--- src/rtl/shift_reg_piso_tx_pkg.sv ---
// Shared types and sizing helpers for the PISO serializer and its bit counter.
package shift_reg_piso_tx_pkg;

    typedef enum logic {
        IDLE  = 1'b0,
        SHIFT = 1'b1
    } piso_state_t;

    // Counter width for a WIDTH-bit frame; never less than one bit.
    function automatic int cnt_w(input int width);
        return (width < 2) ? 1 : $clog2(width);
    endfunction

endpackage

--- src/rtl/piso_bit_cnt.sv ---
// WIDTH-modulo bit counter with enable and synchronous active-low clear.
// One-cycle update; tc flags the final bit position (WIDTH-1).
module piso_bit_cnt
    import shift_reg_piso_tx_pkg::*;
#(
    parameter int WIDTH = 4,
    localparam int CW = cnt_w(WIDTH)
) (
    input  logic          clk,
    input  logic          clr_n,
    input  logic          en,
    output logic [CW-1:0] cnt,
    output logic          tc
);

    localparam logic [CW-1:0] LAST = CW'(WIDTH - 1);

    assign tc = (cnt == LAST);

    always_ff @(posedge clk) begin
        if (!clr_n) begin
            cnt <= '0;
        end else if (en) begin
            cnt <= tc ? '0 : cnt + CW'(1);
        end
    end

endmodule

--- src/rtl/shift_reg_piso_tx.sv ---
// Parallel-in serial-out transmitter: first bit one cycle after load, advances on shift_en.
// load_ready is high in IDLE or on the final-bit advance, allowing gapless back-to-back frames.
module shift_reg_piso_tx
    import shift_reg_piso_tx_pkg::*;
#(
    parameter int WIDTH     = 4,
    parameter bit MSB_FIRST = 1'b1
) (
    input  logic             clk,
    input  logic             reset_n,
    input  logic [WIDTH-1:0] d,
    input  logic             load_valid,
    output logic             load_ready,
    input  logic             shift_en,
    output logic             sout,
    output logic             sout_valid,
    output logic             sout_last
);

    localparam int CW = cnt_w(WIDTH);

    piso_state_t      state;
    logic [WIDTH-1:0] shreg;
    logic [CW-1:0]    bit_cnt;
    logic             cnt_tc;
    logic             in_shift;
    logic             load;
    logic             advance;
    logic             head_bit;

    assign in_shift   = (state == SHIFT);
    assign advance    = in_shift & shift_en;
    assign sout_last  = in_shift & cnt_tc;
    assign load_ready = reset_n & (~in_shift | (sout_last & shift_en));
    assign load       = load_valid & load_ready;

    assign head_bit   = MSB_FIRST ? shreg[WIDTH-1] : shreg[0];
    assign sout       = in_shift & head_bit;
    assign sout_valid = in_shift;

    // A load restarts the count even when it coincides with the wrap edge.
    piso_bit_cnt #(
        .WIDTH (WIDTH)
    ) u_bit_cnt (
        .clk   (clk),
        .clr_n (reset_n & ~load),
        .en    (advance),
        .cnt   (bit_cnt),
        .tc    (cnt_tc)
    );

    always_ff @(posedge clk) begin
        if (!reset_n) begin
            state <= IDLE;
            shreg <= '0;
        end else if (load) begin
            state <= SHIFT;
            shreg <= d;
        end else if (advance) begin
            if (MSB_FIRST) begin
                shreg <= {shreg[WIDTH-2:0], 1'b0};
            end else begin
                shreg <= {1'b0, shreg[WIDTH-1:1]};
            end
            if (cnt_tc) begin
                state <= IDLE;
            end
        end
    end

endmodule

--- config.mk ---
export PLATFORM = ihp-sg13g2
export DESIGN_NAME = shift_reg_piso_tx
export DESIGN_NICKNAME = d
export VERILOG_FILES = /design/src/rtl/shift_reg_piso_tx_pkg.sv /design/src/rtl/piso_bit_cnt.sv /design/src/rtl/shift_reg_piso_tx.sv
export SDC_FILE = /design/constraint.sdc
export NUM_CORES = 1
export LEC_CHECK = 0
export BUFFER_PORTS_ARGS = -buffer_cell sg13g2_buf_2
export CORE_AREA = 30 30 93 96
export CTS_CLUSTER_DIAMETER = 50
export DETAILED_ROUTE_END_ITERATION = 12
export DIE_AREA = 0 0 123 126
export REMOVE_ABC_BUFFERS = 1
export SYNTH_ARGS = -nofsm -noshare
export SYNTH_HDL_FRONTEND = slang
export SYNTH_SLANG_ARGS = --single-unit
--- constraint.sdc ---
create_clock -name clk -period 1.5 [get_ports clk]
set_input_delay 0.15 -clock clk [delete_from_list [all_inputs] [get_ports clk]]
set_output_delay 0.15 -clock clk [all_outputs]
set_load 0.02 [all_outputs]
======== Word-level counts from Yosys, hierarchy flattened ========
Cells that the tools add are included.
storage, ports and cells
  register bits after elaboration ......... 7
  input port bits ......................... 8
  output and inout bits ................... 4
  word-level logic and storage cells ...... 24
operators by class
  add/subtract/negate cells ............... 1
  eq/ne operators ......................... 1
  multiplexer cells ....................... 6
  bitwise logic cells ..................... 10
  reductions and logical operators ........ 3
operators with widths
  cell                                         count
  two-way mux 4 bit                            2
  bitwise AND 1 bit                            7
  nonzero test 2 bit                           2
  two-way mux 1 bit                            3
  adder 2 x 1 -> 2 bit, second input constant  1
  equality test 2 bit, second input constant   1
  two-way mux 2 bit                            1
  NOT 1 bit                                    2
  AND reduction 2 bit                          1
  OR 1 bit                                     1

======== Logic depth before layout (Yosys ltp) ========
Gate-level depths: netlist (run 1).
  depth in word-level cells ............... 8
  mapped depth ............................ 4
  mapped depth without buffers ............ 3

======== Hierarchy ========
A second synthesis (run 1) with hierarchy kept.
second synthesis, totals
  cells, all modules ...................... 45
  area total of the unflattened synthesis .. 727.6 µm²
modules (own cells, without submodules)
  module             times used  cells an instance  area an instance (µm²)  seq. area each (µm²)
  shift_reg_piso_tx  1           35                 542.5                   244.9
  piso_bit_cnt       1           10                 185.1                   98.0

======== Worst setup path after synthesis (run 1) ========
Ideal clock, no wire load.
  path kind ............................... register to register
  start ................................... register state (netlist: sout_valid)
  end ..................................... register shreg[1]
  setup time .............................. 0.139 ns
  arrival time ............................ 0.636 ns
  required time ........................... 1.361 ns
  setup slack ............................. 0.725 ns
  stages on the path, launching flop included .. 5
  buffers on the path ..................... 1
  clock period less this slack ............ 0.775 ns
  cells stage by stage .................... dfrbpq_1 > buf_16 > a21o_1 > o21ai_1 > a221oi_1
between the ends
  word-level cells in the longest chain between the ends .. 6
  elaborated cells between the ends (all ways) .. 9
  classes of those cells .................. mux: 1; bitwise: 7; reduce/logical: 1
ends and longest elaborated chain
  element                                                  RTL line                 RTL
  start, declared                                          shift_reg_piso_tx.sv:22  piso_state_t state;
  start signal, assigned                                   shift_reg_piso_tx.sv:54  state <= IDLE;
  start signal, assigned                                   shift_reg_piso_tx.sv:57  state <= SHIFT;
  start signal, assigned                                   shift_reg_piso_tx.sv:66  state <= IDLE;
  bitwise AND 1 bit                                        shift_reg_piso_tx.sv:33  assign sout_last = in_shift & cnt_tc;
  bitwise AND 1 bit                                        shift_reg_piso_tx.sv:34  assign load_ready = reset_n & (~in_shift | (sout_last & shift_en));
  OR 1 bit                                                 shift_reg_piso_tx.sv:34
  bitwise AND 1 bit                                        shift_reg_piso_tx.sv:34
  bitwise AND 1 bit                                        shift_reg_piso_tx.sv:35  assign load = load_valid & load_ready;
  two-way mux 4 bit or nonzero test 2 bit (tied branches)  -
  end signal, assigned                                     shift_reg_piso_tx.sv:61  shreg <= {shreg[WIDTH-2:0], 1'b0};
  end signal, assigned                                     shift_reg_piso_tx.sv:63  shreg <= {1'b0, shreg[WIDTH-1:1]};
  end, declared                                            shift_reg_piso_tx.sv:23  logic [WIDTH-1:0] shreg;
Several ways; a longest one is shown, not always the timed one.
A chain may end at the register's enable or synchronous reset.

======== Worst setup path in the final report (run 1) ========
  start ................................... register state (netlist: sout_valid)
  end ..................................... output port sout_last
between the ends
  word-level cells in the longest chain between the ends .. 1
ends and longest elaborated chain
  element            RTL line                 RTL
  bitwise AND 1 bit  shift_reg_piso_tx.sv:33
  end, declared      shift_reg_piso_tx.sv:17  output logic sout_last
Every way passes these cells.

==> results.tsv, run 1 <==
stage	metric	value	unit
sta	FMAX	1090	MHz
placement	IO Port Bufs	11	
clocking	Clk pin slew, worst setup/hold paths	0.05	ns
pwr	leakage power	197	nW
global_route	total track usage	1.46	%
critical_path	Req. time, crit path	1.35	ns
logic_synthesis	synthesized area	735	um2
floorplan	number of I/O pins	12	
logic_synthesis	largest cells by area after synthesis	dfrbpq_1 47%, buf_16 6.2%, a221oi_1 5.9%	
cells_and_area	Multi-input gate area	328	um2
pwr	Seq pwr share	67.8	%
critical_path	CP Capture Type	output port	
route	Routed Antenna Nets	0	
logic_synthesis	Synth Instances	41	
global_route	Metal4 usage	0	%
sta	Worst slew margin	93.8	%
logic_synthesis	Yosys cell types	20	
floorplan	Site Rows	17	
global_route	first-pass GRT wire length	2340	um
floorplan	TAP cells	0	
floorplan	area of the core	4010	um2
route	Detailed Route WL	1490	um
clocking	CTS Sinks	7	
sta	setup TNS	0	ns
flow_run	max-cap viol count	0	
logic_synthesis	sequential-to-total area share from yosys stat	46.7	%
pwr	peak supply drop	1.24	mV
pwr	sw frac	18.0	%
status	status	complete, no violations	
sta	clk_skew	0.00525	ns
clocking	postcts setup bufs	0	
route	Vias/cell	5.42	
pwr	Clock power frac	21.1	%
global_route	initial antenna violation count	0	
route	Via Count	336	
logic_synthesis	syn avg cell area	17.9	um2
floorplan	Die Width	123	um
critical_path	crit path launch type	register	
route	per-cell routed wire length	24.0	um
cells_and_area	nets	71	
cells_and_area	fraction of layout cells with a size suffix above 1	29.0	%
clocking	post-CTS sizing	0	
cells_and_area	Antenna Cells	0	
placement	detailed placement HPWL	1230	um
global_route	vias in the first global route	390	
sta	Setup-failing EPs final	0	
critical_path	crit-path max FO	8	
sta	Least-Margin Pin Slew	0.157	ns
clocking	CTS tree	done	
floorplan	die area	15500	um2
clocking	Clk Latency, worst-skew pair	0.15	ns
cells_and_area	area overhead of the layout relative to synthesis	18.8	%
logic_synthesis	Yosys top cell by area	dfrbpq_1	
placement	Cell Area, Placed	840	um2
sta	Max Transition Viols Final	0	
sta	RSZ-0062 raised after global routing	false	
global_route	grt ovf	0	
cells_and_area	register area	343	um2
pwr	logic gate share of total power	11.1	%
floorplan	Initial Util	18.3	%
logic_synthesis	ys flop type	dfrbpq_1	
global_route	Metal2 Use GR	3.29	%
global_route	largest net degree at the start of global routing	9	
global_route	GR peak layer	Metal2	
clocking	Root Buffer	buf_2	
clocking	Max clock buf depth	2	
route	DRT Pass-1 Iters	3	
route	# DRC	0	
logic_synthesis	synth warn	1	
pwr	cell area power density	456	nW/um2
route	initial DRC count	16	
sta	pins over their fanout limit	0	
logic_synthesis	Synth top cells by count	7 x dfrbpq_1, 4 x o21ai_1	
critical_path	kind of critical path	reg2out	
critical_path	Worst Path Arrival	0.77	ns
sta	Hold Vio Cnt, Final	0	
logic_synthesis	number of synthesized register bits	7	
sta	final critical-path share of the clock period	61.3	%
pwr	Int Power	0.326	mW
clocking	Hold Buf Count CTS	0	
pwr	Sw Pwr	0.0718	mW
logic_synthesis	Synth top area share	46.7	%
clocking	H-tree levels	1	
clocking	CTS Buf Count	3	
cells_and_area	design area	873	um2
floorplan	Die Span Y	126	um
sta	final period demand of the worst path	0.920	ns
global_route	Metal3 GRT Util	2.63	%
placement	Final Wtd Congestion	0.503	
min_path	Hold Path Class	in2reg	
logic_synthesis	most common cell in the netlist	dfrbpq_1	
cells_and_area	Layout fillers	293	
==> routing by layer <==
metal	up-vias	wire, um
Metal5	-	0
Metal1	189	-
Metal2	143	717
Metal4	0	27
Metal3	4	744
==> flip-flops by register name (all words and copies together), names as in the netlist <==
register and flops:
sout_valid 1, u_bit_cnt.cnt 2, shreg 4
==> power by group through the flow <==
stage               Sequential [mW]  Combinational, mW  Clock (mW)
finish                        0.270             0.0441      0.0839
global route                  0.270             0.0487      0.0975
CTS                           0.270             0.0442      0.0867
detailed placement            0.273             0.0441           0
global placement              0.272             0.0439           0
floorplan                     0.274             0.0245           0
==> cells in the final DEF (no fill, tap or decap), types with 2 or more instances in the layout <==
cell	count
inv_1	3
dfrbpq_1	7
o21ai_1	4
nand3_1	2
tiehi	7
xor2_1	2
nor4_1	2
a21o_1	3
a21oi_1	3
a221oi_1	3
buf_2	14
nor2_1	3
==> critical path: stages (launching register included) <==
cell      delay (ns)
dfrbpq_1        0.20
buf_1           0.17
and3_1          0.15
buf_2           0.10
==> kinds of logic (layout without fill, tap and decap cells) <==
logic type | count (synthesis) | count (layout) | synth area share [%]
flops | 7 | 7 | 46.7
simple gates | 15 | 15 | 21.0
buf+inv | 3 | 18 | 7.65
other cells | 1 | 7 | 0.988
xor+xnor | 2 | 2 | 3.95
compound gates | 13 | 13 | 19.8
==> worst paths after layout <==
path	from	end	slack [ns]	depth (start not counted)
setup / recovery	sout_valid$_SDFFE_PN0P_	sout_last	0.58	3
hold / removal	d[0]	shreg[0]$_SDFFE_PN0P_	0.18	3
setup reg to reg	sout_valid$_SDFFE_PN0P_	shreg[2]$_SDFFE_PN0P_	0.63	4
hold reg to reg	shreg[0]$_SDFFE_PN0P_	shreg[0]$_SDFFE_PN0P_	0.32	2
==> final cells by class <==
cell class	count	share of cell area, %
sequential	7	39.3
timing repair buffer	12	12.3
multi-input combinational	30	37.6
clock buffer	3	3.12
inverter	2	1.25
clock inverter	1	0.624
tie	7	5.82
==> stage by stage <==
step | util [%] | hold WS [ns] | total power, mW | setup WS (ns) | cells
after detailed placement | 21.0 | 0.315 | 0.317 | 0.643 | 58
after CTS | 21.8 | 0.178 | 0.401 | 0.573 | 62
after global placement | 21.0 | 0.305 | 0.316 | 0.683 | 58
after floorplan | - | 0.266 | 0.299 | 0.728 | 46
final | 21.8 | 0.182 | 0.398 | 0.580 | 62
after global routing | 21.8 | 0.183 | 0.416 | 0.509 | 62
(Power assumes the default switching activity.)
==> run 2, diff against run 1 <==
==> constraint.sdc (replaced) <==
create_clock -name clk -period 0.82 [get_ports clk]
set_input_delay 0.082 -clock clk [delete_from_list [all_inputs] [get_ports clk]]
set_output_delay 0.082 -clock clk [all_outputs]
set_load 0.02 [all_outputs]
==> run 2 against run 1 <==
Effect of this change: worst setup slack worse by 0.54 ns; power up 87%; sequential power up 84%; cell area grew 7.1%; clock power rose by 92%; via count rose by 11%; largest cell class unchanged; highest routed layer unchanged; critical path type is now reg2reg; wire length rose by 8.8%; cell count is 6.5% higher.
==> results.tsv, run 2 (same netlist as run 1, synthesis figures left out) <==
stage	metric	value	unit
clocking	CTS tree	done	
route	# DRC	0	
placement	IO Port Bufs	11	
pwr	leakage power	193	nW
route	Detailed Route WL	1620	um
pwr	total power	0.745	mW
route	DRT Pass-1 Iters	4	
route	per-cell routed wire length	24.5	um
placement	Final Wtd Congestion	0.502	
cells_and_area	fraction of layout cells with a size suffix above 1	34.8	%
route	Metal4 WL post-DR	40	um
sta	pins over their fanout limit	0	
critical_path	CP Capture Type	register	
sta	Hold Vio Cnt, Final	0	
sta	Max Transition Viols Final	0	
floorplan	die area	15500	um2
sta	clk_skew	0.00600	ns
sta	FMAX	1280	MHz
cells_and_area	commonest non-fill, non-tap cell in the layout	buf_2	
critical_path	Worst Path Arrival	0.79	ns
critical_path	Crit-path slowest cell	dfrbpq_2	
clocking	CTS Buf Count	3	
clocking	Clk Latency, worst-skew pair	0.16	ns
global_route	largest net degree at the start of global routing	9	
floorplan	area of the core	4010	um2
critical_path	family with the most delay on the worst path	simple AND/OR/NAND/NOR gates	
critical_path	crit path launch type	register	
floorplan	TAP cells	0	
global_route	initial antenna violation count	0	
cells_and_area	area overhead of the layout relative to synthesis	27.2	%
floorplan	number of I/O pins	12	
flow_run	max-cap viol count	0	
sta	Least-Margin Pin Slew	0.168	ns
min_path	Hold Path Class	in2reg	
cells_and_area	Antenna Cells	0	
clocking	Max clock buf depth	2	
floorplan	Site Rows	17	
clocking	CTS Sinks	7	
sta	Setup-failing EPs final	0	
status	status	complete, no violations	
route	Via Count	372	
global_route	total track usage	1.47	%
sta	final critical-path share of the clock period	95.4	%
route	top layer reached by signal wires	Metal4	
critical_path	Req. time, crit path	0.83	ns
critical_path	kind of critical path	reg2reg	
critical_path	Critical Path Max Stage Delay	0.22	ns
pwr	peak supply drop	2.65	mV
clocking	Clk pin slew, worst setup/hold paths	0.05	ns
clocking	Hold Buf Count CTS	0	
cells_and_area	nets	75	
route	DR WL Metal3	806	um
global_route	first-pass GRT wire length	2370	um
route	Metal2 Wirelength	772	um
cells_and_area	Biggest register	shreg	
route	Vias/cell	5.64	
clocking	Root Buffer	buf_2	
floorplan	Initial Util	18.3	%
cells_and_area	max reg flops	4	
cells_and_area	most frequent cells in the layout	14 x buf_2, 7 x tiehi, 4 x o21ai_1, 4 x buf_1, 4 x dfrbpq_1	
critical_path	crit path buf inv count	0	
sta	final period demand of the worst path	0.783	ns
pwr	cell area power density	797	nW/um2
placement	detailed placement HPWL	1260	um
sta	WHS	0.113	ns
floorplan	Die Span Y	126	um
global_route	grt ovf	0	
global_route	vias in the first global route	402	
clocking	H-tree levels	1	
critical_path	critical path cell sequence	and4_2 > nor2_2 > a221oi_1	
floorplan	Die Width	123	um
sta	Worst slew margin	93.3	%
route	Routed Antenna Nets	0	
critical_path	crit-path max FO	5	
route	initial DRC count	36	
cells_and_area	final core utilization	23.3	%
run 2: cell count changes in the layout (fill, tap and decap cells not counted):
cell	change
nor4_1	-1
dfrbpq_2	+3
buf_1	+3
buf_8	+1
dfrbpq_1	-3
nor4_2	+1
run 2: area by class of cell:
class	instances	area, um2
Tie cell	7	50.8
Fill cell	295	3080
Multi-Input combinational cell	30	339
Clock inverter	1	5.44
Sequential cell	7	348
Clock buffer	3	27.2
Inverter	2	10.9
Timing Repair Buffer	16	152
run 2: report_power, final:
part           switching (mW)  total, mW  internal, mW
Sequential            0.00940      0.496         0.487
Combinational          0.0467     0.0875        0.0409
Clock                  0.0852      0.161        0.0760
Total                   0.141      0.745         0.604
run 2: worst reg2reg max path, delay by kind of cell (launching register included):
kind / cells / stage delay, ns
flops: 1 / 0.22
compound gates: 1 / 0.14
simple gates: 2 / 0.27
run 2: final timing paths:
check                                              to  slack (ns)  depth (start not counted)                           from
worst max-delay path            shreg[3]$_SDFFE_PN0P_        0.04                          3  u_bit_cnt.cnt[0]$_SDFFE_PN0P_
worst min-delay path            shreg[0]$_SDFFE_PN0P_        0.11                          3                           d[0]
worst max register to register  shreg[3]$_SDFFE_PN0P_        0.04                          3  u_bit_cnt.cnt[0]$_SDFFE_PN0P_
worst min register to register  shreg[0]$_SDFFE_PN0P_        0.33                          2          shreg[0]$_SDFFE_PN0P_
run 2: routing by layer:
metal,vias to the layer above,GRT usage (%)
Metal1,199,-
Metal2,163,3.08
Metal3,10,2.81
Metal4,0,0
Metal5,-,0
run 2: timing repair:
item | CTS | global route
setup endpoints to repair | 2 | 5
setup buffers | 0 | 4
hold endpoints to repair | 0 | 0
resized for setup | 2 | 2
pin swaps | 0 | 3
run 2: through the flow:
stage / instance area, um2 / std cells / setup slack [ns] / setup TNS (ns)
floorplan: 733 / 46 / 0.0485 / 0
global placement: 856 / 58 / 0.0585 / 0
detailed placement: 856 / 58 / 0.0235 / 0
CTS: 893 / 62 / 0.0200 / 0
global route: 934 / 66 / -0.0106 / -0.0162
finish: 934 / 66 / 0.0375 / 0
==> run 3, diff against run 2 <==
==> constraint.sdc (replaced) <==
create_clock -name clk -period 0.82 [get_ports clk]
set_input_delay 0.082 -clock clk [delete_from_list [all_inputs] [get_ports clk]]
set_output_delay 0.082 -clock clk [all_outputs]
set_load 0.01 [all_outputs]
==> run 3 against run 2 <==
Effect of this change: global-route usage about the same; cell count down 1.5%; sequential power about the same; worst setup slack worse by 0.0069 ns; first-iteration DRC count down 2.8%; critical endpoint is now shreg[1]$_SDFFE_PN0P_; largest cell class unchanged.
==> results.tsv, run 3 (same netlist as run 1, synthesis figures left out) <==
stage	metric	value	unit
sta	WHS	0.112	ns
placement	IO Port Bufs	11	
cells_and_area	Layout fillers	295	
sta	final period demand of the worst path	0.789	ns
pwr	Clock power frac	21.7	%
cells_and_area	fin cells	65	
critical_path	CP Capture Type	register	
route	# DRC	0	
cells_and_area	Biggest register	shreg	
pwr	leakage power	193	nW
placement	detailed placement HPWL	1260	um
pwr	logic gate share of total power	11.4	%
pwr	peak supply drop	2.65	mV
sta	Max Transition Viols Final	0	
floorplan	Site Rows	17	
route	Via Count	369	
global_route	initial antenna violation count	0	
pwr	Sw Pwr	0.138	mW
critical_path	critical path cell sequence	and4_2 > nor2_2 > a221oi_1	
sta	Hold Vio Cnt, Final	0	
critical_path	crit path launch type	register	
route	per-cell routed wire length	25.0	um
critical_path	Critical Path Max Stage Delay	0.22	ns
route	Vias/cell	5.68	
floorplan	number of I/O pins	12	
clocking	Clk pin slew, worst setup/hold paths	0.05	ns
sta	Least-Margin Pin Slew	0.165	ns
clocking	CTS Buf Count	3	
cells_and_area	commonest non-fill, non-tap cell in the layout	buf_2	
critical_path	family with the most delay on the worst path	simple AND/OR/NAND/NOR gates	
min_path	Hold Path Class	in2reg	
cells_and_area	register area	348	um2
placement	placed insts	58	
cells_and_area	area overhead of the layout relative to synthesis	26.2	%
clocking	H-tree levels	1	
floorplan	Initial Util	18.3	%
clocking	CTS Sinks	7	
cells_and_area	fraction of layout cells with a size suffix above 1	35.4	%
critical_path	crit path buf inv count	0	
cells_and_area	final core utilization	23.1	%
sta	final critical-path share of the clock period	96.3	%
floorplan	area of the core	4010	um2
critical_path	Worst Path Arrival	0.80	ns
route	DRT Pass-1 Iters	4	
critical_path	Crit-path slowest cell	dfrbpq_2	
pwr	cell area power density	800	nW/um2
critical_path	kind of critical path	reg2reg	
critical_path	crit-path max FO	5	
placement	Final Wtd Congestion	0.502	
floorplan	Die Width	123	um
critical_path	Req. time, crit path	0.83	ns
clocking	Root Buffer	buf_2	
cells_and_area	most frequent cells in the layout	14 x buf_2, 7 x tiehi, 4 x o21ai_1, 4 x dfrbpq_1	
sta	FMAX	1270	MHz
sta	Worst slew margin	93.4	%
cells_and_area	Multi-input gate area	339	um2
route	Routed Antenna Nets	0	
global_route	first-pass GRT wire length	2380	um
global_route	grt ovf	0	
placement	Cell Area, Placed	856	um2
sta	pins over their fanout limit	0	
global_route	largest net degree at the start of global routing	9	
status	status	complete, no violations	
global_route	vias in the first global route	402	
sta	Setup-failing EPs final	0	
flow_run	max-cap viol count	0	
clocking	CTS tree	done	
clocking	Hold Buf Count CTS	0	
pwr	Int Power	0.603	mW
global_route	total track usage	1.48	%
route	Detailed Route WL	1620	um
route	initial DRC count	35	
critical_path	Reg2Reg Setup Slack	0.03	ns
pwr	total power	0.742	mW
pwr	Seq pwr share	66.9	%
pwr	sw frac	18.6	%
clocking	Max clock buf depth	2	
floorplan	Die Span Y	126	um
cells_and_area	design area	927	um2
cells_and_area	Antenna Cells	0	
sta	clk_skew	0.00561	ns
floorplan	TAP cells	0	
cells_and_area	max reg flops	4	
cells_and_area	nets	74	
clocking	Clk Latency, worst-skew pair	0.16	ns
floorplan	die area	15500	um2
run 3: cell types whose count changed in the layout (fill, tap and decap cells not counted), sizes merged:
cell  change
buf       -1
run 3: area by class of cell:
cell class              instances  share of cell area (%)
multi-input cells              30                    36.6
inverters                       2                    1.17
clock buffers                   3                    2.94
repair buffers                 15                    15.7
tie cells                       7                    5.48
flip-flops and latches          7                    37.6
clock inverters                 1                   0.587
run 3: metal layers:
layer,GRT usage (%),wire length (um)
Metal2,3.08,777
Metal3,2.84,805
Metal4,0,39
Metal5,0,0
run 3: worst reg2reg max path, delay by kind of cell, from the launching register on:
family	cells	stage delay, ns
AO/OA/AOI/OAI	1	0.15
flip-flops	1	0.22
AND/OR/NAND/NOR	2	0.27
run 3: repair_timing:
| action | CTS | global route |
|---|---|---|
| gates resized for setup | 1 | 3 |
| gates cloned | 0 | 0 |
| pin swaps | 0 | 3 |
| endpoints found under the setup margin | 1 | 5 |
| setup buffers | 0 | 3 |
run 3: power groups by stage:
| stage | Clock (mW) | Combinational (mW) | Sequential [mW] |
|---|---|---|---|
| after CTS | 0.169 | 0.0824 | 0.494 |
| after floorplan | 0 | 0.0427 | 0.501 |
| final | 0.161 | 0.0846 | 0.496 |
| after global placement | 0 | 0.0825 | 0.499 |
| after global routing | 0.179 | 0.0935 | 0.497 |
| after detailed placement | 0 | 0.0820 | 0.500 |
run 3: final timing paths:
path / from / end / cells past startpoint
worst max-delay path: u_bit_cnt.cnt[0]$_SDFFE_PN0P_ / shreg[1]$_SDFFE_PN0P_ / 3
worst min-delay path: d[0] / shreg[0]$_SDFFE_PN0P_ / 3
worst max register to register: u_bit_cnt.cnt[0]$_SDFFE_PN0P_ / shreg[1]$_SDFFE_PN0P_ / 3
worst min register to register: shreg[0]$_SDFFE_PN0P_ / shreg[0]$_SDFFE_PN0P_ / 2
run 3: metrics by stage:
stage	setup WS, ns	setup TNS (ns)
4_1_cts	0.0137	0
6_report	0.0306	0
3_3_place_gp	0.0585	0
3_5_place_dp	0.0235	0
5_1_grt	-0.0107	-0.0183
2_1_floorplan	0.0867	0
